===== src/rtl/seq_mul_if.sv =====
// Handshake and operand/product bundle between the multi-cycle controller and seq_multiplier.
// SEQ_MUL_SIGNED_EN adds the is_signed request bit.
interface seq_mul_if #(
  parameter int unsigned WIDTH = 16
);
  logic             start;
  logic [WIDTH-1:0] operand_a;
  logic [WIDTH-1:0] operand_b;
`ifdef SEQ_MUL_SIGNED_EN
  logic             is_signed;
`endif
  logic             busy;
  logic             done;
  logic [WIDTH-1:0] product_lo;
  logic [WIDTH-1:0] product_hi;

`ifdef SEQ_MUL_SIGNED_EN
  modport master (
    output start, operand_a, operand_b, is_signed,
    input  busy, done, product_lo, product_hi
  );
  modport slave (
    input  start, operand_a, operand_b, is_signed,
    output busy, done, product_lo, product_hi
  );
`else
  modport master (
    output start, operand_a, operand_b,
    input  busy, done, product_lo, product_hi
  );
  modport slave (
    input  start, operand_a, operand_b,
    output busy, done, product_lo, product_hi
  );
`endif
endinterface


===== src/rtl/seq_multiplier.sv =====
// Shift-add multiplier, one multiplier bit per cycle, registered 2*WIDTH-bit product.
// SEQ_MUL_SIGNED_EN enables two's complement operands via the is_signed request bit.
module seq_multiplier #(
  parameter int unsigned WIDTH = 16
) (
  input logic     clk,
  input logic     rst,
  seq_mul_if.slave bus
);
  localparam int unsigned CntW = $clog2(WIDTH + 1);

  typedef enum logic [1:0] {StIdle, StRun, StDone} state_e;

  state_e           state_q, state_d;
  logic [WIDTH-1:0] mcand_q, mcand_d;
  logic [WIDTH-1:0] mplier_q, mplier_d;
  logic [WIDTH-1:0] acc_q, acc_d;
  logic [WIDTH-1:0] prod_lo_q, prod_lo_d;
  logic [WIDTH-1:0] prod_hi_q, prod_hi_d;
  logic [CntW-1:0]  count_q, count_d;
  logic [WIDTH:0]   sum;
  logic [2*WIDTH-1:0] result;
  logic [WIDTH-1:0] a_in, b_in;
`ifdef SEQ_MUL_SIGNED_EN
  logic             neg_q, neg_d;
`endif

  // Signed requests iterate on magnitudes; the sign is re-applied on completion.
`ifdef SEQ_MUL_SIGNED_EN
  assign a_in = (bus.is_signed && bus.operand_a[WIDTH-1]) ? -bus.operand_a : bus.operand_a;
  assign b_in = (bus.is_signed && bus.operand_b[WIDTH-1]) ? -bus.operand_b : bus.operand_b;
  assign result = neg_q ? -{acc_q, mplier_q} : {acc_q, mplier_q};
`else
  assign a_in = bus.operand_a;
  assign b_in = bus.operand_b;
  assign result = {acc_q, mplier_q};
`endif

  assign sum = {1'b0, acc_q} + (mplier_q[0] ? {1'b0, mcand_q} : '0);

  always_comb begin
    state_d   = state_q;
    mcand_d   = mcand_q;
    mplier_d  = mplier_q;
    acc_d     = acc_q;
    prod_lo_d = prod_lo_q;
    prod_hi_d = prod_hi_q;
    count_d   = count_q;
`ifdef SEQ_MUL_SIGNED_EN
    neg_d     = neg_q;
`endif
    unique case (state_q)
      StIdle, StDone: begin
        if (bus.start) begin
          state_d  = StRun;
          mcand_d  = a_in;
          mplier_d = b_in;
          acc_d    = '0;
          count_d  = CntW'(WIDTH);
`ifdef SEQ_MUL_SIGNED_EN
          neg_d    = bus.is_signed && (bus.operand_a[WIDTH-1] ^ bus.operand_b[WIDTH-1]);
`endif
        end else begin
          state_d = StIdle;
        end
      end
      StRun: begin
        if (count_q == '0) begin
          state_d   = StDone;
          prod_hi_d = result[2*WIDTH-1:WIDTH];
          prod_lo_d = result[WIDTH-1:0];
        end else begin
          acc_d    = sum[WIDTH:1];
          mplier_d = {sum[0], mplier_q[WIDTH-1:1]};
          count_d  = count_q - CntW'(1);
        end
      end
      default: state_d = StIdle;
    endcase
  end

  always_ff @(posedge clk) begin
    if (rst) begin
      state_q   <= StIdle;
      mcand_q   <= '0;
      mplier_q  <= '0;
      acc_q     <= '0;
      prod_lo_q <= '0;
      prod_hi_q <= '0;
      count_q   <= '0;
`ifdef SEQ_MUL_SIGNED_EN
      neg_q     <= 1'b0;
`endif
    end else begin
      state_q   <= state_d;
      mcand_q   <= mcand_d;
      mplier_q  <= mplier_d;
      acc_q     <= acc_d;
      prod_lo_q <= prod_lo_d;
      prod_hi_q <= prod_hi_d;
      count_q   <= count_d;
`ifdef SEQ_MUL_SIGNED_EN
      neg_q     <= neg_d;
`endif
    end
  end

  assign bus.busy       = (state_q == StRun);
  assign bus.done       = (state_q == StDone);
  assign bus.product_lo = prod_lo_q;
  assign bus.product_hi = prod_hi_q;
endmodule


===== src/flat_wrapper.sv =====
// flat-port wrapper written by rule: the top's interface ports become plain ports
module seq_multiplier_flat 
#(
  parameter int unsigned WIDTH = 16
)
  (clk, rst, bus_start, bus_operand_a, bus_operand_b, bus_busy, bus_done, bus_product_lo, bus_product_hi);
  seq_mul_if #(.WIDTH(WIDTH)) bus_i ();
  input logic clk;
  input logic rst;
  input wire logic [$bits(bus_i.start)-1:0] bus_start;
  input wire logic [$bits(bus_i.operand_a)-1:0] bus_operand_a;
  input wire logic [$bits(bus_i.operand_b)-1:0] bus_operand_b;
  output wire logic [$bits(bus_i.busy)-1:0] bus_busy;
  output wire logic [$bits(bus_i.done)-1:0] bus_done;
  output wire logic [$bits(bus_i.product_lo)-1:0] bus_product_lo;
  output wire logic [$bits(bus_i.product_hi)-1:0] bus_product_hi;
  assign bus_i.start = bus_start;
  assign bus_i.operand_a = bus_operand_a;
  assign bus_i.operand_b = bus_operand_b;
  assign bus_busy = bus_i.busy;
  assign bus_done = bus_i.done;
  assign bus_product_lo = bus_i.product_lo;
  assign bus_product_hi = bus_i.product_hi;
  seq_multiplier #(.WIDTH(WIDTH)) u_core (.clk(clk), .rst(rst), .bus(bus_i));
endmodule

===== config.mk =====
export PLATFORM = asap7
export DESIGN_NAME = seq_multiplier_flat
export DESIGN_NICKNAME = d
export VERILOG_FILES = /design/src/rtl/seq_mul_if.sv /design/src/rtl/seq_multiplier.sv /design/src/flat_wrapper.sv
export SDC_FILE = /design/constraint.sdc
export NUM_CORES = 1
export LEC_CHECK = 0
export BUFFER_PORTS_ARGS = -buffer_cell BUFx2_ASAP7_75t_R
export CORE_MARGIN = 1
export CORE_UTILIZATION = 50
export CORNER = BC
export DETAILED_ROUTE_END_ITERATION = 8
export PLACE_DENSITY_LB_ADDON = 0.15
export SLEW_MARGIN = 15
export SYNTH_ARGS = -nofsm -noshare
export SYNTH_HDL_FRONTEND = slang
export SYNTH_SLANG_ARGS = --single-unit

===== constraint.sdc =====
# times in ps, capacitances in fF
create_clock -name clk -period 920 [get_ports clk]
set_clock_uncertainty 10 [all_clocks]
set_input_delay 138 -clock clk [delete_from_list [all_inputs] [get_ports clk]]
set_output_delay 138 -clock clk [all_outputs]
set_load 1 [all_outputs]

==> impl_metrics.py, run 1 <==
metrics = {
    "outcome": {
        "status": "complete, no violations",
    },
    "floorplanning": {
        "start_util_pct": 51.37,
        "core_area_um2": 143.7,
        "fp.dieArea_um2": 200.2,
        "ios": 69,
        "num_rows": 44,
        "die_h_um": 14.15,
        "die_w_um": 14.15,
    },
    "logic_synthesis": {
        "synth_top_cell_by_area": "DFFHQNx1",
        "synth_most_common_cell": "DFFHQNx1",
        "post_synth_xor_area_fraction_pct": 7.900,
        "netlist_area_um2": 73.82,
        "async_reset_ff_share_pct": 0,
        "synth.net_count": 611,
        "yosysTopAreaCellShare_pct": 34.37,
        "avgSynthCellArea_um2": 0.1284,
        "synth_comb_area_leader": "compound AO/OA/AOI/OAI gates",
        "ys_ff_latch": 87,
        "synth_compound_area_share_pct": 31.80,
        "yosys-top-cells-area": "DFFHQNx1, OA211x2, AO21x1, NAND2x1, OAI22x1",
        "synth_commonest_cells": "DFFHQNx1, INVx1, AO21x1",
        "synth-simple-area-share_pct": 14.42,
        "syn_inst": 575,
        "yosysSeqAreaShare_pct": 34.37,
        "synthAdderAreaFrac_pct": 1.521,
        "synth_ff_type": "DFFHQNx1",
        "synth.distinct_cells": 39,
        "yosys_warnings": 1,
    },
    "cells_and_area": {
        "fin_util_pct": 55.43,
        "nets": 640,
        "drive_gt1_share_pct": 37.77,
        "final_area_um2": 79.65,
        "fillCellCount": 746,
        "diodes": 0,
        "area_growth_syn_to_layout_pct": 7.900,
    },
    "flow_run": {
        "cap_violations": 0,
    },
    "sta": {
        "slew_headroom_pct": 25.45,
        "finalHoldViolCount": 0,
        "fin_setup_tns_ps": 0,
        "setup_violations": 0,
        "fin_crit_sh_pct": 51.13,
        "fmax_ghz": 2.126,
        "tightest_slew_ps": 238.6,
        "fin_crit_ps": 470.4,
        "final-max-slew-violation-count": 0,
        "rsz0062_at_grt": "false",
    },
    "pwr": {
        "intPower_uw": 240.5,
        "fin_total_pwr_uw": 346.6,
        "clkPwrFrac_pct": 28.4,
        "power_switching_share_pct": 30.60,
        "switchingPower_uw": 106.1,
        "combPwrFrac_pct": 22.8,
        "power.density_nw_per_um2": 4352,
        "cellLeakagePower_nw": 49.44,
        "seqPwrFrac_pct": 48.7,
        "vdd_drop_max_v": 0.001113,
    },
    "route": {
        "top_layer_used": "M5",
        "drt_iter0_markers": 144,
        "wl_m3_um": 688,
        "vias": 5162,
        "wl_m2_um": 577,
        "drt-total-wl_um": 1433,
        "routedWlPerCell_um": 2.056,
        "viasPerCell": 7.406,
        "wl_m4_um": 114,
        "detail-route-antenna-nets": 0,
        "drc_errors": 0,
        "dr.pass1.iters": 4,
    },
    "clocking": {
        "clock-root-buffer": "BUFx4",
        "path_clk_slew_ps": 22,
        "clockBufferDepth": 2,
        "h-tree-depth": 3,
        "cts_sinks": 87,
        "cts_setup_buffers": 0,
        "cts_tree": "done",
        "insertion_delay_ps": 50,
        "ctsResizeCount": 0,
        "cts_buffers": 9,
        "hold_buffers": 0,
    },
    "worst_setup_path": {
        "path_depth": 4,
        "path_cells": "INVx1 > NAND2x1 > INVx1 > BUFx2",
        "r2r_end": "u_core.bus.product_hi[4]",
        "crit_end": "bus_busy",
        "worst_setup_path_start_kind": "flip-flop",
        "cp-end-kind": "output port",
        "path_buf_inv": 3,
        "crit_family": "buffers and inverters",
        "reg2reg_depth": 5,
        "startpoint": "u_core.state_q[0]",
        "crit_top_cell": "INVx1",
        "r2r_start": "u_core.state_q[0]",
        "slowest_stage": "NAND2x1",
        "worstPathMaxFanout": 39,
        "cp.required_ps": 772,
        "r2r_slack_ps": 507,
        "worst-setup-path-type": "reg -> out",
        "timing.critical_path.slowest_cell_delay_ps": 100,
        "crit_arrival_ps": 322,
    },
    "global_routing": {
        "grt_pass1_vias": 4916,
        "overflow": 0,
        "grt_usage_pct": 8.948,
        "grt_pass1_wl_um": 2302,
        "grt_max_degree": 52,
    },
    "placed_design": {
        "port_buffers": 68,
        "dp_hpwl_um": 1013,
        "place_area_um2": 77.55,
        "gp_congestion": 0.5573,
    },
    "hold_path": {
        "hold_class": "reg -> reg",
    },
}
[flip-flops by register name (all words and copies together), names as in the netlist]
register	flops
u_core.state_q	2
u_core.mcand_q	16
u_core.count_q	5
u_core.acc_q	16
u_core.bus.product_lo	16
u_core.bus.product_hi	16
u_core.mplier_q	16
[cells in the final DEF, fill, tap and decap left out, types with 2 or more instances in the layout]
cell type	count
DFFHQNx1	87
BUFx12	2
OR2x2	11
NAND2x1	43
AOI21x1	6
NOR3x1	2
NOR2x1	20
AO221x1	4
OA22x2	3
AO21x1	51
AND2x2	12
OA21x2	18
OA31x2	3
MAJx2	7
OR3x1	8
BUFx4	9
XNOR2x2	18
AND5x1	2
BUFx3	3
OAI21x1	9
BUFx2	69
OAI22x1	24
INVx1	76
OA211x2	50
OR4x1	3
XOR2x2	14
XNOR2x1	3
AO31x2	5
AO22x1	3
AND4x1	2
AND3x1	12
AO32x1	18
[metrics by stage]
| stage | hold WS, ps | instances | setup WS, ps |
|---|---|---|---|
| 5_1_grt | 29.19 | 697 | 434.1 |
| 2_1_floorplan | 26.72 | 575 | 555.1 |
| 3_3_place_gp | 27.77 | 681 | 503.6 |
| 3_5_place_dp | 27.93 | 681 | 503.4 |
| 4_1_cts | 28.27 | 697 | 447.8 |
| 6_report | 28.15 | 697 | 449.6 |
[cell families (layout without fill, tap and decap cells)]
group,Yosys count,after routing
buffers and inverters,129,163
adder cells (fa/ha/maj),8,8
flip-flops,87,87
AND/OR/NAND/NOR,117,117
XOR/XNOR,36,36
AO/OA/AOI/OAI,198,198
[per-layer routing]
layer / global-route usage [%] / vias to the layer above
M7: 0 / -
M6: 0 / 0
M5: 3.069 / 0
M4: 2.477 / 56
M3: 17.96 / 250
M2: 20.07 / 2827
M1: - / 2029
[area by class of cell]
type / instances / area [um2] / area share, %
Timing Repair Buffer: 71 / 5.220 / 6.553
Clock inverter: 4 / 0.6415 / 0.8054
Clock buffer: 12 / 1.458 / 1.830
Inverter: 76 / 3.324 / 4.174
Sequential cell: 87 / 25.37 / 31.85
Tap cell: 88 / 2.566 / 3.222
Multi-Input combinational cell: 359 / 41.07 / 51.57
[worst min-delay path by stage]
stage	endpoint	startpoint	depth (start not counted)	slack (ps)
3_3_place_gp	u_core.mplier_q[9]	u_core.mplier_q[9]	1	28
4_1_cts	u_core.mplier_q[9]	u_core.mplier_q[9]	1	28
3_5_place_dp	u_core.mplier_q[9]	u_core.mplier_q[9]	1	28
6_report	u_core.mplier_q[9]	u_core.mplier_q[9]	1	28
5_1_grt	u_core.mplier_q[9]	u_core.mplier_q[9]	1	29
2_1_floorplan	u_core.mplier_q[10]	u_core.mplier_q[10]	1	27
[power groups by stage]
stage	clock network, mW	registers, mW	logic, mW
4_1_cts	0.0991	0.169	0.0793
2_1_floorplan	0	0.171	0.0701
3_5_place_dp	0	0.175	0.0792
3_3_place_gp	0	0.175	0.0783
5_1_grt	0.103	0.170	0.0829
6_report	0.0986	0.169	0.0792
(Power assumes the default switching activity.)
==> run 2, diff against run 1 <==
ABC_AREA = 1   (was default)
clock period = 480 ps   (was 920 ps; I/O delays follow)
==> impl_metrics.py, run 2 <==
metrics = {
    "placed_design": {
        "gp_congestion": 0.5300,
        "dp_cells": 708,
        "place_area_um2": 76.02,
        "place_ws_ps": 178.0,
        "port_buffers": 68,
        "dp_hpwl_um": 920,
    },
    "clocking": {
        "cts_sinks": 87,
        "cts_setup_buffers": 0,
        "cts_buffers": 9,
        "insertion_delay_ps": 49,
        "h-tree-depth": 3,
        "ctsResizeCount": 0,
        "clock-root-buffer": "BUFx4",
        "clockBufferDepth": 2,
        "hold_buffers": 0,
        "path_clk_slew_ps": 21,
        "cts_tree": "done",
    },
    "cells_and_area": {
        "nets": 669,
        "final_area_um2": 78.72,
        "layout.cells.non_filler": 724,
        "area_growth_syn_to_layout_pct": 11.41,
        "mostFrequentLayoutCells": "INVx1, NAND2x1, DFFHQNx1, BUFx2",
        "layout_commonest_cell": "INVx1",
        "drive_gt1_share_pct": 29.15,
        "fin_util_pct": 57.33,
        "fillCellCount": 744,
        "diodes": 0,
    },
    "worst_setup_path": {
        "path_depth": 12,
        "path_buf_inv": 3,
        "crit_arrival_ps": 332,
        "timing.critical_path.slowest_cell_delay_ps": 64,
        "slowest_stage": "DFFHQNx1",
        "reg2reg_depth": 12,
        "path_cells": "BUFx3 > NOR2x1 > NAND2x1 > INVx1 > FAx1 > INVx1 > NAND3x1 > AOI21x1 > AOI21x1 > OAI21x1 > AND2x2 > OAI21x1",
        "worst_setup_path_start_kind": "flip-flop",
        "worstPathMaxFanout": 13,
        "worst-setup-path-type": "reg -> reg",
        "crit_family": "simple AND/OR/NAND/NOR gates",
        "r2r_start": "u_core.mplier_q[0]",
        "r2r_end": "u_core.acc_q[9]",
        "r2r_slack_ps": 178,
        "cp.required_ps": 511,
        "cp-end-kind": "flip-flop",
    },
    "route": {
        "routedWlPerCell_um": 1.750,
        "dr.pass1.iters": 2,
        "vias": 4804,
        "viasPerCell": 6.635,
        "drt_iter0_markers": 97,
        "drc_errors": 0,
        "wl_m4_um": 102,
        "drt-total-wl_um": 1267,
        "detail-route-antenna-nets": 0,
        "wl_m3_um": 602,
        "wl_m2_um": 519,
    },
    "global_routing": {
        "grt_max_degree": 63,
        "overflow": 0,
        "grt_use_m3_pct": 16.42,
        "gr-usage-m4_pct": 2.913,
        "grt_pass1_wl_um": 2082,
        "grt_pass1_vias": 4575,
        "grt_usage_pct": 8.296,
        "m2_usage_pct": 18.02,
        "busiest_layer": "M2",
    },
    "pwr": {
        "fin_total_pwr_uw": 699.1,
        "vdd_drop_max_v": 0.003536,
        "power.density_nw_per_um2": 8881,
        "cellLeakagePower_nw": 48.93,
    },
    "logic_synthesis": {
        "yosysSeqAreaShare_pct": 35.91,
        "synth_ff_type": "DFFHQNx1",
        "ys_ff_latch": 87,
        "synth_commonest_cells": "INVx1, NAND2x1, DFFHQNx1",
        "synth_most_common_cell": "INVx1",
        "async_reset_ff_share_pct": 0,
        "yosysTopAreaCellShare_pct": 35.91,
        "synth_top_cell_by_area": "DFFHQNx1",
        "syn_inst": 577,
        "yosys-top-cells-area": "DFFHQNx1, NAND2x1, OA211x2, INVx1, NOR2x1",
        "synth_comb_area_leader": "compound AO/OA/AOI/OAI gates",
        "netlist_area_um2": 70.66,
        "avgSynthCellArea_um2": 0.1225,
        "yosys_warnings": 1,
        "post_synth_xor_area_fraction_pct": 4.333,
        "synth.net_count": 613,
        "synth.distinct_cells": 32,
        "synth-simple-area-share_pct": 24.43,
        "synth_compound_area_share_pct": 25.30,
        "synthAdderAreaFrac_pct": 0.4746,
    },
    "hold_path": {
        "hold_class": "in -> reg",
        "hold_start": "bus_operand_a[14]",
        "min_to": "u_core.mcand_q[14]",
        "hold_path_depth": 2,
    },
    "floorplanning": {
        "start_util_pct": 51.46,
        "core_area_um2": 137.3,
        "die_h_um": 13.89,
        "die_w_um": 13.89,
        "num_rows": 43,
        "ios": 69,
        "fp.dieArea_um2": 192.8,
    },
    "sta": {
        "fmax_ghz": 3.314,
        "hold-worst-slack_ps": 27.08,
        "fin_crit_sh_pct": 62.87,
        "slew_headroom_pct": 32.53,
        "fin_setup_tns_ps": 0,
        "setup_ws_ps": 178.2,
        "fin_crit_ps": 301.8,
        "tightest_slew_ps": 215.9,
        "final-max-slew-violation-count": 0,
        "rsz0062_at_grt": "false",
        "setup_violations": 0,
        "finalHoldViolCount": 0,
    },
    "outcome": {
        "status": "complete, no violations",
    },
    "flow_run": {
        "cap_violations": 0,
    },
}
==> run 2: power by group <==
part           switching (mW)  internal (mW)  total (mW)
Sequential             0.0172          0.306       0.323
Combinational          0.0671         0.0632       0.130
Clock                   0.104          0.141       0.246
==> run 2: cell type report <==
class,instances,area [um2],share of cell area (%)
Clock buffer,14,2.464,3.130
Clock inverter,2,0.2333,0.2964
Inverter,99,4.418,5.612
Multi-Input combinational cell,366,38.59,49.03
Sequential cell,87,25.37,32.23
Tap cell,86,2.508,3.186
Timing Repair Buffer,70,5.132,6.520
==> run 2: worst max path at each step <==
stage | startpoint | slack, ps | end
6_report | u_core.mplier_q[0] | 178 | u_core.acc_q[9]
3_5_place_dp | u_core.mplier_q[0] | 178 | u_core.acc_q[9]
5_1_grt | u_core.mplier_q[0] | 166 | u_core.acc_q[9]
4_1_cts | u_core.mplier_q[0] | 179 | u_core.acc_q[9]
2_1_floorplan | u_core.mplier_q[0] | 221 | u_core.acc_q[9]
3_3_place_gp | u_core.mplier_q[0] | 184 | u_core.acc_q[9]
==> run 2: logic make-up (layout without fill, tap and decap cells) <==
| family | Yosys count | after routing |
|---|---|---|
| xor+xnor | 19 | 19 |
| simple gates | 187 | 187 |
| compound gates | 158 | 158 |
| fa+ha+maj | 2 | 2 |
| flops | 87 | 87 |
| buf+inv | 124 | 185 |
==> run 2: layer usage <==
layer	vias to the layer above	part of all wire, %
M1	1975	-
M2	2567	41
M3	220	48
M4	42	8.1
M5	0	3.2
M6	0	0
M7	-	0
==> run 3, diff against run 2 <==
clock period = 280 ps   (was 480 ps; I/O delays follow)
==> impl_metrics.py, run 3 (synthesis gave the netlist of run 2 again) <==
metrics = {
    "floorplanning": {
        "start_util_pct": 51.46,
        "core_area_um2": 137.3,
        "fp.dieArea_um2": 192.8,
        "die_h_um": 13.89,
        "num_rows": 43,
        "ios": 69,
        "die_w_um": 13.89,
    },
    "sta": {
        "setup_violations": 0,
        "fin_crit_sh_pct": 88.28,
        "rsz0062_at_grt": "false",
        "fin_crit_ps": 247.2,
        "final-max-slew-violation-count": 0,
        "tightest_slew_ps": 69.23,
        "finalHoldViolCount": 0,
        "fmax_ghz": 4.046,
        "slew_headroom_pct": 78.37,
        "setup_ws_ps": 32.81,
        "fin_setup_tns_ps": 0,
    },
    "worst_setup_path": {
        "worstPathMaxFanout": 18,
        "timing.critical_path.slowest_cell_delay_ps": 45,
        "crit_arrival_ps": 276,
        "worst-setup-path-type": "reg -> reg",
        "path_buf_inv": 1,
        "path_cells": "BUFx6f > NOR2x1 > XOR2x2 > NOR2x1 > NAND2x1 > NOR2x1 > OAI21x1 > XNOR2x2 > OAI21x1",
        "cp.required_ps": 309,
        "crit_family": "simple AND/OR/NAND/NOR gates",
        "cp-end-kind": "flip-flop",
        "worst_setup_path_start_kind": "flip-flop",
        "slowest_stage": "DFFHQNx1",
        "crit_top_cell": "NOR2x1",
    },
    "global_routing": {
        "grt_pass1_wl_um": 2130,
        "grt_max_degree": 45,
        "overflow": 0,
        "grt_usage_pct": 8.493,
        "grt_pass1_vias": 4747,
    },
    "clocking": {
        "cts_sinks": 87,
        "h-tree-depth": 3,
        "clockBufferDepth": 2,
        "ctsResizeCount": 0,
        "clock-root-buffer": "BUFx4",
        "insertion_delay_ps": 49,
        "cts_tree": "done",
        "cts_buffers": 9,
        "path_clk_slew_ps": 19,
    },
    "cells_and_area": {
        "area_growth_syn_to_layout_pct": 13.04,
        "layout.cells.non_filler": 745,
        "layout_commonest_cell": "INVx1",
        "nets": 691,
        "drive_gt1_share_pct": 31.41,
        "mostFrequentLayoutCells": "INVx1, NAND2x1, DFFHQNx1, BUFx2",
        "diodes": 0,
    },
    "route": {
        "vias": 4847,
        "drc_errors": 0,
        "routedWlPerCell_um": 1.734,
        "dr.pass1.iters": 4,
        "viasPerCell": 6.506,
        "drt-total-wl_um": 1292,
        "detail-route-antenna-nets": 0,
        "drt_iter0_markers": 81,
    },
    "placed_design": {
        "dp_cells": 714,
        "dp_hpwl_um": 952.5,
        "port_buffers": 68,
        "gp_congestion": 0.5248,
        "place_ws_ps": 37.01,
    },
    "hold_path": {
        "hold_class": "in -> reg",
    },
    "pwr": {
        "power.density_nw_per_um2": 14090,
        "cellLeakagePower_nw": 49.82,
        "vdd_drop_max_v": 0.005277,
    },
    "outcome": {
        "status": "complete, no violations",
    },
    "flow_run": {
        "cap_violations": 0,
    },
}
run 3: cell types whose count changed in the layout (fill, tap and decap cells not counted), sizes merged:
| cell | previous run | this run |
|---|---|---|
| BUF | 84 | 106 |
| INV | 101 | 100 |
run 3: path summary, 6_finish.rpt:
kind / start / to / slack, ps / cells past startpoint
setup / recovery: u_core.mplier_q[0] / u_core.acc_q[11] / 33 / 9
hold reg to reg: u_core.acc_q[2] / u_core.acc_q[2] / 31 / 1
setup reg to reg: u_core.mplier_q[0] / u_core.acc_q[11] / 33 / 9
hold / removal: bus_operand_a[12] / u_core.mcand_q[12] / 3 / 2
run 3: layer usage:
metal  share of wire (%)  routed length, um  vias to the layer above  global-route usage [%]
M3                    49                633                      206                   17.07
M4                   8.1                105                       46                   3.139
M2                    40                513                     2577                   18.34
M1                     -                  -                     2018                       -
M7                     0                  0                        -                       0
M5                   3.1                 40                        0                   2.932
M6                     0                  0                        0                       0
run 3: repair_timing:
action / CTS / global route
setup buffers: 0 / 0
hold buffers: 2 / 14
endpoints found under the hold margin: 5 / 14
run 3: area by class of cell:
class                      count  area [um2]
clock buffer                  14       1.968
inverter                      99       4.418
tap                           86       2.508
multi-input combinational    366       38.59
sequential                    87       25.37
timing repair buffer          92       6.940
fill                         746       57.43
clock inverter                 1     0.07290
run 3: report_power, final:
group | switching (mW) | internal (mW)
combinational | 0.119 | 0.109
clock | 0.161 | 0.183
sequential | 0.0269 | 0.525
run 3: stage by stage:
stage               instance area (um2)  power, mW  hold WS [ps]  utilization (%)
global route                      79.87      1.157        0.2927            58.17
finish                            79.87      1.125         3.432            58.17
floorplan                         70.65     0.7518         28.81                -
global placement                  76.66     0.7939         30.61            55.84
CTS                               78.85      1.126        0.3542            57.43
detailed placement                76.66     0.7944         30.94            55.84
